$ cat config.mk
export PLATFORM = ihp-sg13g2
export DESIGN_NAME = lc3b_regfile_sb
export DESIGN_NICKNAME = d
export VERILOG_FILES = /design/src/rtl/lc3b_regfile_sb.sv
export SDC_FILE = /design/constraint.sdc
export NUM_CORES = 1
export LEC_CHECK = 0
export BUFFER_PORTS_ARGS = -buffer_cell sg13g2_buf_2
export CORE_ASPECT_RATIO = 1.4
export CORE_MARGIN = 17
export CORE_UTILIZATION = 60
export DETAILED_ROUTE_END_ITERATION = 12
export PLACE_DENSITY_LB_ADDON = 0.05
export SLEW_MARGIN = 15
export SYNTH_ARGS = -nofsm -noshare
export SYNTH_HDL_FRONTEND = slang
export SYNTH_SLANG_ARGS = --single-unit
$ cat constraint.sdc
create_clock -name clk -period 1.15 [get_ports clk]
set_input_delay 0.115 -clock clk [delete_from_list [all_inputs] [get_ports clk]]
set_output_delay 0.115 -clock clk [all_outputs]
set_load 0.02 [all_outputs]
$ cat src/rtl/lc3b_regfile_sb.sv
// lc3b_regfile_sb
//   Clocked register file for the pipelined LC-3b datapath.
//   NUM_REGS = 2**IDX_W registers of DATA_W bits. The file has two registered
//   read ports, one write port, a per-register busy scoreboard, and an NZP
//   condition-code register that is updated on writeback.
//
// Ports
//   clk, rst_n             rising-edge clock, asynchronous active-low reset
//   rd_en, rd_index1/2     capture both read ports on this edge
//   rdata1/2, rd_busy1/2   registered read data and busy bits (latency 1)
//   wr_en, wr_index, wdata write port; wr_set_cc also loads cc_nzp from wdata
//   claim_en, claim_index  mark a register busy (a new producer has issued)
//   busy_vec               current scoreboard, bit i = register i pending
//   cc_nzp                 {N,Z,P}
//   claim_err              1-cycle pulse: claim of a busy register that is not
//                          written on the same edge
//
// Configuration
//   LC3B_REGFILE_BYPASS_EN  when defined, a read of wr_index on a write edge
//                           returns wdata. Otherwise the read returns the old value.
module lc3b_regfile_sb #(
    parameter int DATA_W = 16,
    parameter int IDX_W  = 3
) (
    input  logic                    clk,
    input  logic                    rst_n,
    input  logic                    rd_en,
    input  logic [IDX_W-1:0]        rd_index1,
    input  logic [IDX_W-1:0]        rd_index2,
    output logic [DATA_W-1:0]       rdata1,
    output logic [DATA_W-1:0]       rdata2,
    output logic                    rd_busy1,
    output logic                    rd_busy2,
    input  logic                    wr_en,
    input  logic [IDX_W-1:0]        wr_index,
    input  logic [DATA_W-1:0]       wdata,
    input  logic                    wr_set_cc,
    input  logic                    claim_en,
    input  logic [IDX_W-1:0]        claim_index,
    output logic [(2**IDX_W)-1:0]   busy_vec,
    output logic [2:0]              cc_nzp,
    output logic                    claim_err
);

    localparam int NUM_REGS = 2**IDX_W;

    logic [DATA_W-1:0]   regs_q [NUM_REGS];
    logic [DATA_W-1:0]   regs_d [NUM_REGS];
    logic [NUM_REGS-1:0] busy_q, busy_d;
    logic [DATA_W-1:0]   rdata1_q, rdata1_d;
    logic [DATA_W-1:0]   rdata2_q, rdata2_d;
    logic                rd_busy1_q, rd_busy1_d;
    logic                rd_busy2_q, rd_busy2_d;
    logic [2:0]          cc_q, cc_d;
    logic                claim_err_q, claim_err_d;

    logic                claim_hits_write;

    always_comb begin
        regs_d      = regs_q;
        busy_d      = busy_q;
        rdata1_d    = rdata1_q;
        rdata2_d    = rdata2_q;
        rd_busy1_d  = rd_busy1_q;
        rd_busy2_d  = rd_busy2_q;
        cc_d        = cc_q;

        claim_hits_write = wr_en && (wr_index == claim_index);

        // Reads use pre-edge state. The bypass build overrides this for the written index.
        if (rd_en) begin
            rdata1_d   = regs_q[rd_index1];
            rdata2_d   = regs_q[rd_index2];
            rd_busy1_d = busy_q[rd_index1];
            rd_busy2_d = busy_q[rd_index2];
`ifdef LC3B_REGFILE_BYPASS_EN
            if (wr_en && (rd_index1 == wr_index)) begin
                rdata1_d   = wdata;
                rd_busy1_d = claim_en && (claim_index == wr_index);
            end
            if (wr_en && (rd_index2 == wr_index)) begin
                rdata2_d   = wdata;
                rd_busy2_d = claim_en && (claim_index == wr_index);
            end
`endif
        end

        if (wr_en) begin
            regs_d[wr_index] = wdata;
            busy_d[wr_index] = 1'b0;
            if (wr_set_cc) begin
                cc_d = {wdata[DATA_W-1], wdata == '0, ~wdata[DATA_W-1] & (|wdata)};
            end
        end

        // The claim is applied after the write clear, so a claim wins over a
        // same-edge write to the same index.
        if (claim_en) begin
            busy_d[claim_index] = 1'b1;
        end

        claim_err_d = claim_en && busy_q[claim_index] && !claim_hits_write;
    end

    always_ff @(posedge clk or negedge rst_n) begin
        if (!rst_n) begin
            regs_q      <= '{default: '0};
            busy_q      <= '0;
            rdata1_q    <= '0;
            rdata2_q    <= '0;
            rd_busy1_q  <= 1'b0;
            rd_busy2_q  <= 1'b0;
            cc_q        <= 3'b010;
            claim_err_q <= 1'b0;
        end else begin
            regs_q      <= regs_d;
            busy_q      <= busy_d;
            rdata1_q    <= rdata1_d;
            rdata2_q    <= rdata2_d;
            rd_busy1_q  <= rd_busy1_d;
            rd_busy2_q  <= rd_busy2_d;
            cc_q        <= cc_d;
            claim_err_q <= claim_err_d;
        end
    end

    assign rdata1    = rdata1_q;
    assign rdata2    = rdata2_q;
    assign rd_busy1  = rd_busy1_q;
    assign rd_busy2  = rd_busy2_q;
    assign busy_vec  = busy_q;
    assign cc_nzp    = cc_q;
    assign claim_err = claim_err_q;

endmodule
$ cat ihp-sg13g2_excerpts/config.mk
# Excerpt of ihp-sg13g2/config.mk
# The design's config.mk overrides what is set with ?=.
export DONT_USE_CELLS += \
sg13g2_lgcp_1 \
sg13g2_sighold \
sg13g2_slgcp_1 \
sg13g2_dfrbp_2
export IO_PLACER_V ?= Metal2
export IO_PLACER_H ?= Metal3
export CORE_MARGIN ?= 17.5
export PLACE_DENSITY ?= 0.65
export MIN_ROUTING_LAYER    ?= Metal2
export MAX_ROUTING_LAYER    ?= Metal5
$ cat ihp-sg13g2_excerpts/tech.lef
# Excerpt of ihp-sg13g2/lef/sg13g2_tech.lef
LAYER Metal2
  TYPE ROUTING ;
  DIRECTION VERTICAL ;
  PITCH 0.48 ;
  WIDTH 0.20 ;
END Metal2
LAYER Metal3
  TYPE ROUTING ;
  DIRECTION HORIZONTAL ;
  PITCH 0.42 ;
  WIDTH 0.20 ;
END Metal3
LAYER Metal4
  TYPE ROUTING ;
  DIRECTION VERTICAL ;
  PITCH 0.48 ;
  WIDTH 0.20 ;
END Metal4
LAYER Metal5
  TYPE ROUTING ;
  DIRECTION HORIZONTAL ;
  PITCH 0.42 ;
  WIDTH 0.20 ;
END Metal5
# Excerpt of ihp-sg13g2/lef/sg13g2_stdcell.lef
SITE CoreSite
  CLASS CORE ;
  SIZE 0.48 BY 3.78 ;
END CoreSite
$ cat ihp-sg13g2_excerpts/setRC.tcl
# Excerpt of ihp-sg13g2/setRC.tcl
# Resistance in kohm and capacitance in pF, per um of wire. Final timing uses extracted values instead.
set_layer_rc -layer Metal2 -resistance 2.53519E-03 -capacitance 1.69121E-04
set_layer_rc -layer Metal3 -resistance 1.54329E-03 -capacitance 1.82832E-04
set_layer_rc -layer Metal4 -resistance 6.31424E-04 -capacitance 1.66454E-04
set_layer_rc -layer Metal5 -resistance 6.84051E-04 -capacitance 8.57431E-05
set_wire_rc -signal -resistance 2.07259E-03 -capacitance 1.73072E-04
set_wire_rc -clock -resistance 2.48603E-03 -capacitance 1.44812E-04
$ cat ihp-sg13g2_excerpts/cells.lib
/* Excerpt of the cell library that the flow read, with its values unchanged. It holds, for a
   selection of cell families, the type with the most total area after synthesis of the first run.
   It also covers part of the worst setup path after synthesis of the first run. Delay tables are
   given for some arcs of that path, cut to the rows and columns near its slews and loads. Where
   several tables fit an arc's edges, the slowest sets its delay; tables that set no delay on this
   path are left out. The other tables are samples, cut to their first index points. Everything else
   is left out. */
/* ihp-sg13g2/lib/sg13g2_stdcell_typ_1p20V_25C.lib */
library (sg13g2_stdcell_typ_1p20V_25C) {
  delay_model : table_lookup;
  capacitive_load_unit (1,pf);
  leakage_power_unit : "1pW";
  time_unit : "1ns";
  voltage_unit : "1V";
  nom_temperature : 25;
  nom_voltage : 1.2;
  operating_conditions (sg13g2_stdcell_typ_1p20V_25C) {
    process : 1;
    temperature : 25;
    voltage : 1.2;
  }
  lu_table_template (TIMING_DELAY_7x7ds1) {
    variable_1 : input_net_transition;
    variable_2 : total_output_net_capacitance;
  }
  power_lut_template (passive_POWER_7x1ds1) {
    variable_1 : input_transition_time;
  }
  cell (sg13g2_buf_16) {
    area : 45.36;
    pin (X) {
      direction : "output";
      function : "A";
      timing () {
        related_pin : "A";
        timing_sense : positive_unate;
        timing_type : combinational;
        cell_rise (TIMING_DELAY_7x7ds1) {
          index_1 ("0.0186, 0.0966");
          index_2 ("0.001, 0.3744");
          values ( \
            "0.0559696, 0.129942", \
            "0.09361, 0.168776" \
          );
        }
      }
    }
    pin (A) {
      direction : "input";
      capacitance : 0.0170499;
    }
  }
  cell (sg13g2_buf_8) {
    area : 23.5872;
    cell_leakage_power : 692.69;
    pin (X) {
      direction : "output";
      function : "A";
      timing () {
        related_pin : "A";
        timing_sense : positive_unate;
        timing_type : combinational;
        cell_rise (TIMING_DELAY_7x7ds1) {
          index_1 ("0.0186, 0.0966");
          index_2 ("0.001, 0.1872");
          values ( \
            "0.0558704, 0.128711", \
            "0.0936785, 0.167695" \
          );
        }
      }
    }
    pin (A) {
      direction : "input";
      capacitance : 0.00856578;
    }
  }
  cell (sg13g2_dfrbpq_1) {
    area : 48.9888;
    cell_leakage_power : 510.516;
    pin (Q) {
      direction : "output";
      function : "IQ";
    }
    pin (CLK) {
      direction : "input";
      capacitance : 0.00276968;
      internal_power () {
        rise_power (passive_POWER_7x1ds1) {
          index_1 ("0.0186, 0.0966, 0.174");
          values ( \
            "0.0110468, 0.0106605, 0.0106869" \
          );
        }
      }
    }
    pin (D) {
      direction : "input";
      capacitance : 0.00141962;
    }
    pin (RESET_B) {
      direction : "input";
      capacitance : 0.00508666;
    }
    ff (IQ,IQN) {
      clear : "RESET_B'";
      clocked_on : "CLK";
      next_state : "D";
    }
  }
  cell (sg13g2_mux2_1) {
    area : 18.144;
    cell_leakage_power : 246.339;
    pin (X) {
      direction : "output";
      function : "(!S*A0)+(S*A1)";
      timing () {
        related_pin : "A1";
        timing_sense : positive_unate;
        timing_type : combinational;
        cell_fall (TIMING_DELAY_7x7ds1) {
          index_1 ("0.0186, 0.0966");
          index_2 ("0.001, 0.0234, 0.039");
          values ( \
            "0.0969935, 0.171768, 0.209285", \
            "0.128675, 0.204437, 0.242149" \
          );
        }
      }
    }
    pin (A0) {
      direction : "input";
      capacitance : 0.00278055;
    }
    pin (A1) {
      direction : "input";
      capacitance : 0.00288461;
    }
    pin (S) {
      direction : "input";
      capacitance : 0.00505031;
    }
  }
  cell (sg13g2_mux4_1) {
    area : 38.1024;
    pin (X) {
      direction : "output";
      function : "(A0*(!S0*!S1))+(A1*(S0*!S1))+(A2*(!S0*S1))+(A3*(S0*S1))";
      timing () {
        related_pin : "S0";
        timing_sense : negative_unate;
        timing_type : combinational;
        when : "(A2 * !A3 * S1)";
        cell_fall (TIMING_DELAY_7x7ds1) {
          index_1 ("0.0186, 0.0966, 0.174");
          index_2 ("0.001, 0.0234, 0.039");
          values ( \
            "0.194835, 0.275779, 0.316005", \
            "0.234428, 0.315231, 0.355565", \
            "0.259685, 0.3404, 0.380296" \
          );
        }
      }
    }
    pin (A0) {
      direction : "input";
      capacitance : 0.0027824;
    }
    pin (A1) {
      direction : "input";
      capacitance : 0.00275974;
    }
    pin (A2) {
      direction : "input";
      capacitance : 0.00278105;
    }
    pin (A3) {
      direction : "input";
      capacitance : 0.00284281;
    }
    pin (S0) {
      direction : "input";
      capacitance : 0.00824878;
    }
    pin (S1) {
      direction : "input";
      capacitance : 0.00501805;
    }
  }
  cell (sg13g2_o21ai_1) {
    area : 9.072;
    cell_leakage_power : 126.64;
    pin (Y) {
      direction : "output";
      function : "!((A1+A2)*B1)";
    }
    pin (A1) {
      direction : "input";
      capacitance : 0.00337155;
    }
    pin (A2) {
      direction : "input";
      capacitance : 0.0033406;
    }
    pin (B1) {
      direction : "input";
      capacitance : 0.00320963;
    }
  }
}
# Cells and area after synthesis of the first run, for the excerpt's cell types
[synth_cells_by_type]
columns = ["cell_type", "n", "area_um2"]
rows = [
  ["dfrbpq_1", 174, 8524.1],
  ["mux2_1", 198, 3592.5],
  ["mux4_1", 70, 2667.2],
  ["buf_8", 21, 495.3],
  ["buf_16", 3, 136.1],
  ["o21ai_1", 11, 99.8],
  ["other types (19)", 81, 803.8],
  ["total", 558, 16318.7],
]

# Worst setup path after synthesis of the first run, arc by arc
# OpenSTA, ideal clock, no wires.
[synth_path_start]
path_kind = "input-to-reg"
input_arrival_ns = 0.1150
[synth_arcs]
columns = ["cell_type", "arc", "edge_in_out", "input_slew_ns", "output_load_pF", "cell_delay_ns"]
rows = [
  ["buf_8", "A to X", "rise to rise", 0.0000, 0.0260, 0.0566],
  ["buf_16", "A to X", "rise to rise", 0.0256, 0.1058, 0.0802],
  ["buf_16", "A to X", "rise to rise", 0.0402, 0.0746, 0.0811],
  ["mux4_1", "S0 to X", "rise to fall", 0.0332, 0.0028, 0.2089],
  ["mux2_1", "A1 to X", "fall to fall", 0.0380, 0.0028, 0.1111],
  ["mux2_1", "A1 to X", "fall to fall", 0.0352, 0.0014, 0.1052],
]
[synth_path_end]
arrival_time_ns = 0.7580
t_required_ns = 1.0279
path_slack_ns = 0.2700

==> run_results.csv, run 1 <==
group,metric,value,unit
outcome,status,"complete, but fails checks",
outcome,violations,"fanout limit",
sta,finalCritPeriodShare,74.1,%
yosys,yosysTopAreaCellShare,52.2,%
yosys,synth_comb_area_leader,"multiplexers",
yosys,synthSimpleGateAreaFrac,2.18,%
clocking,cts_setup_buffers,0,
route,wl,30800,µm
critical_path,crit_path_max_fanout,5,
die,die_x,173,µm
finish,syn_to_final_growth,16.5,%
sta,layout_min_cycle_time,0.852,ns
route,post_drt_wl_per_cell,40.6,µm
critical_path,cp-end-kind,"output port",
die,fp-row-count,51,
route,vias_per_cell,7.23,
yosys,syn_area_per_cell,29.2,µm²
sta,fin_tns_setup,0,ns
sta,clock_skew,0.00593,ns
yosys,yosys-top-cells-area,"dfrbpq_1 (52%), mux2_1 (22%), mux4_1 (16%)",
global_routing,grt_antenna_before_repair,0,
sta,final-setup-viol-count,0,
critical_path,worstSetupPathType,"reg -> out",
sta,hold_viol,0,
finish,drive_above_1_share,24.8,%
global_routing,grt_util_all_layers,10.6,%
critical_path,slowest_stage,"dfrbpq_1",
clocking,clkTransAtPathRegs,0.03,ns
power,p_per_area,1040,nW/µm²
critical_path,crit_path_max_incr_delay,0.23,ns
power,ir_drop,0.0437,V
critical_path,cp_top_family,"flip-flops",
sta,fanout_violations,1,
die,ios,80,
global_routing,grt_pass1_vias,5981,
die,die_area,39700,µm²
clocking,cts_tree,"done",
sta,maxSlewViolCount,0,
clocking,cts.sinks,174,
critical_path,crit_arrival,0.74,ns
placement,io_buffers,79,
placement,dp.final_hpwl,22800,µm
die,core,26700,µm²
yosys,yosysTopAreaCell,"dfrbpq_1",
clocking,cts-root-buf,"buf_8",
yosys,synth_compound_area_share,0.767,%
sta,hold_ws,0.0235,ns
yosys,synth_warnings,1,
die,die_h,229,µm
placement,place_congestion,0.502,
yosys,ys_seq_area_share,52.2,%
route,drc_errors,0,
clocking,htree_levels,5,
yosys,synth_most_common_cell,"mux2_1",
worst_hold_path,hold_class,"in -> reg",
route,vias,5480,
global_routing,grt_max_degree,17,
route,ant_nets,0,
yosys,synth-seq-cells,174,
clocking,clock_path_buffers,3,
flow_run,cap_viol_max_count,0,
power,power_leakage,663,nW
critical_path,path_buf_inv,1,
yosys,synth-main-ff-cell,"dfrbpq_1",
clocking,cts.repair.resized,0,
clocking,cts-buffers-inserted,49,
critical_path,worstPathCellList,"buf_2",
die,start_util,61.0,%
route,first_pass_iters,6,
global_routing,grt_overflow_total,0,
finish,n_antenna_cell,0,
yosys,synth_fp_nets,592,
yosys,synth-xor-area-share,0.267,%
global_routing,grt_pass1_wl,46900,µm
finish,fillers,1034,
yosys,netlist_area,16300,µm²
clocking,insertion_delay,0.37,ns
critical_path,worstSetupStartpointType,"register",
yosys,syn-instance-count,558,
sta,relSlewSlack,89.4,%
yosys,synth.mux.area_fraction,38.4,%
yosys,synth_common_cells,"mux2_1 (198), dfrbpq_1 (174), mux4_1 (70)",
sta,rsz0062_at_grt,"no",
critical_path,cp.required,1.03,ns
yosys,synth_cell_type_count,25,
route,drt_iter0_drc,364,
die,n_tap_cell,0,
critical_path,r2r_setup_slack,0.35,ns
sta,worst_slew_pin_slew,0.266,ns
finish,nets,780,
sta,fmax,1.17,GHz
## power breakdown
| group | internal, mW | switching [mW] | total [mW] |
|---|---|---|---|
| registers | 10.0 | 0.678 | 10.7 |
| clock network | 4.16 | 1.98 | 6.14 |
| logic | 1.78 | 1.15 | 2.93 |
| total | 15.9 | 3.81 | 19.7 |
## placed cells by master, fill, tap and decap left out, drive strengths merged, types with 2 or more instances in the layout
cell type | Yosys | final
nand2 | 8 | 8
mux2 | 198 | 198
inv | 2 | 16
mux4 | 70 | 70
nand4 | 2 | 2
a21o | 2 | 2
nand2b | 8 | 8
nor4 | 4 | 4
and3 | 2 | 2
o21ai | 11 | 11
nor3 | 2 | 2
xnor2 | 3 | 3
dlygate4sd3 | 0 | 5
buf | 62 | 243
nor2 | 6 | 6
dfrbpq | 174 | 174
or2 | 2 | 2
## per-stage QoR
step	util, %	setup slack [ns]	cell area, µm²	instances	power (mW)
after floorplan	-	0.270	16300	558	12.6
after global placement	64.9	0.0558	17300	689	13.5
after detailed placement	64.9	0.0401	17400	690	13.6
after CTS	71.1	0.277	19000	758	19.8
after global routing	71.1	0.243	19000	758	20.4
final	71.1	0.298	19000	758	19.7
## routing by layer
metal / GRT usage [%] / up-vias / wire [µm]
Metal2: 28.3 / 2682 / 17400
Metal5: 0 / - / 0
Metal4: 0.151 / 0 / 507
Metal3: 15.6 / 77 / 12900
Metal1: - / 2721 / -
## registers in the layout, indices dropped and copies added (netlist names)
name and count:
rdata2 16, rd_busy2 1, regs_q 128, busy_vec 8
claim_err 1, rd_busy1 1, cc_nzp 3, rdata1 16
## area by class of cell
cell class | count | area (µm²) | share of cell area [%]
inverter | 2 | 10.9 | 0.0572
sequential | 174 | 8520 | 44.8
clock inverter | 14 | 76.2 | 0.401
multi-input combinational | 320 | 6780 | 35.7
clock buffer | 49 | 1500 | 7.91
timing repair buffer | 199 | 2120 | 11.1
## path summary, 6_finish.rpt
kind | endpoint | cells after the start | start
max in group asynchronous | regs_q[41] | 5 | rst_n
min | busy_vec[7] | 3 | claim_index[1]
min in group asynchronous | busy_vec[1] | 2 | rst_n
max | busy_vec[0] | 1 | busy_vec[0]
max reg2reg | rdata1[15] | 3 | regs_q[95]
min reg2reg | cc_nzp[1] | 2 | cc_nzp[1]
## cells by family (layout without fill, tap and decap cells)
logic type	after synthesis	in the layout
AOI/OAI and AO/OA	13	13
and+or+nand+nor	36	36
DFF	174	174
buffers and inverters	64	264
muxes	268	268
xor gates and xnor gates	3	3
## timing repair
action / in CTS / in global routing
endpoints found under the setup margin: 0 / 0
hold buffers: 5 / 0
hold endpoints to repair: 9 / 0
(Power assumes the default switching activity.)
==> run 2, diff against run 1 <==
clock period = 0.8 ns   (was 1.15 ns; I/O delays follow)
==> run_results.csv, run 2 (same netlist as run 1, synthesis figures left out) <==
group,metric,value,unit
finish,final_cell_mix,"mux2_1 (197), dfrbpq_1 (150), buf_2 (92), buf_8 (84), mux4_1 (70)",
outcome,violations,"fanout limit, setup timing",
global_routing,grt_overflow_total,0,
clocking,cts-root-buf,"buf_8",
placement,dp.final_hpwl,23200,µm
global_routing,grt_util_all_layers,10.6,%
die,start_util,61.0,%
route,first_pass_iters,4,
global_routing,grt_antenna_before_repair,0,
clocking,clkTransAtPathRegs,0.03,ns
sta,layout_min_cycle_time,0.817,ns
power,ir_drop,0.0297,V
sta,relSlewSlack,91.8,%
sta,fmax,1.22,GHz
power,p_per_area,1430,nW/µm²
die,ios,80,
die,core,26700,µm²
route,post_drt_wl_per_cell,39.6,µm
placement,dp_worst_setup_slack,-0.185,ns
critical_path,crit_arrival,1.07,ns
clocking,cts-buffers-inserted,49,
power,comb_power_share,16.1,%
power,switching_power,5.56,mW
flow_run,cap_viol_max_count,0,
placement,dpl_cell_area,18200,µm²
placement,io_buffers,79,
critical_path,cp-end-kind,"register",
finish,n_antenna_cell,0,
finish,nets,813,
worst_hold_path,hold_class,"in -> reg",
route,ant_nets,0,
power,power_leakage,629,nW
sta,fin_tns_setup,-0.0322,ns
placement,place_congestion,0.516,
sta,rsz0062_at_grt,"yes",
route,wl,31300,µm
critical_path,worstSetupStartpointType,"register",
finish,largest_reg_flops,128,
power,clockPowerShare,30.6,%
clocking,cts_tree,"done",
critical_path,cp.required,1.05,ns
power,power_frac_seq,53.3,%
finish,regMostFlops,"regs_q",
global_routing,grt_pass1_vias,6101,
clocking,clock_path_buffers,3,
sta,hold_viol,0,
clocking,htree_levels,5,
global_routing,grt_pass1_wl,47100,µm
sta,fanout_violations,1,
finish,mostFrequentLayoutCell,"mux2_1",
global_routing,grt_max_degree,17,
clocking,cts.sinks,174,
finish,final_cell_area,20200,µm²
finish,regArea,8570,µm²
die,die_x,173,µm
finish,syn_to_final_growth,23.8,%
placement,placed_cells,716,
sta,clock_skew,0.00420,ns
route,drt_iter0_drc,294,
finish,multi_input_area,6800,µm²
clocking,insertion_delay,0.37,ns
route,vias_per_cell,7.07,
die,die_area,39700,µm²
route,vias,5595,
critical_path,worstSetupPathType,"reg -> reg",
critical_path,crit_path_max_fanout,4,
power,p_int,23.4,mW
die,die_h,229,µm
outcome,status,"complete, but fails checks",
route,drc_errors,0,
finish,drive_above_1_share,32.0,%
die,fp-row-count,51,
die,n_tap_cell,0,
sta,maxSlewViolCount,0,
sta,finalCritPeriodShare,102,%
finish,fillers,932,
sta,worst_slew_pin_slew,0.205,ns
sta,hold_ws,0.0332,ns
sta,final-setup-viol-count,3,
power,swShare,19.2,%
finish,layout.cells.non_filler,791,
sta,setup_ws,-0.0171,ns
run 2: changes by cell type in the layout (fill, tap and decap cells not counted), moves of 7 or more:
cell / previous run / this run
dfrbpq_1: 174 / 150
dfrbpq_2: 0 / 24
buf_2: 99 / 92
buf_8: 56 / 84
buf_16: 16 / 26
run 2: worst paths after layout:
path                       slack [ns]        start  depth (start not counted)          end
max                             -0.02  busy_vec[6]                          4     rd_busy2
max reg2reg                     -0.02  busy_vec[6]                          4     rd_busy2
min reg2reg                      0.29    cc_nzp[1]                          2    cc_nzp[1]
min in group asynchronous        0.37        rst_n                          3   rdata2[15]
max in group asynchronous        0.12        rst_n                          5  regs_q[125]
min                              0.03        rd_en                          3    rdata1[0]
run 2: per-stage QoR:
stage / utilization (%) / power [mW]
final: 75.6 / 29.0
after global routing: 75.6 / 29.8
after CTS: 74.8 / 28.8
after detailed placement: 67.9 / 19.8
after global placement: 67.9 / 19.6
after floorplan: - / 18.1
run 2: what timing repair did:
item                                   4_1_cts  5_1_grt
resized for setup                           19       27
setup buffers                                0        5
hold buffers                                 7        0
setup endpoints to repair                    8       21
pin swaps                                    0        1
endpoints found under the hold margin       11        0
run 2: metal layers:
layer   up-vias  wire length (µm)  track usage, %
Metal4        4              1110           0.127
Metal2     2682             17200            28.7
Metal1     2783                 -               -
Metal3      126             13000            15.5
Metal5        -                21               0
run 2: power groups by stage:
stage          Combinational, mW  Clock [mW]  Sequential [mW]
6_report                    4.67        8.85             15.4
2_1_floorplan               2.68           0             15.5
3_3_place_gp                4.26           0             15.4
3_5_place_dp                4.34           0             15.4
5_1_grt                     4.97        9.27             15.6
4_1_cts                     4.53        8.88             15.4
run 2: final cells by class:
cell class	count	area share (%)
Timing Repair Buffer	232	16.1
Sequential cell	174	42.4
Multi-Input combinational cell	320	33.7
Clock buffer	49	7.44
Inverter	2	0.0539
Clock inverter	14	0.377
run 2: critical path: stages (launching register included):
cell      delay (ns)
dfrbpq_2        0.21
buf_2           0.08
mux4_1          0.18
mux2_1          0.12
mux2_1          0.11
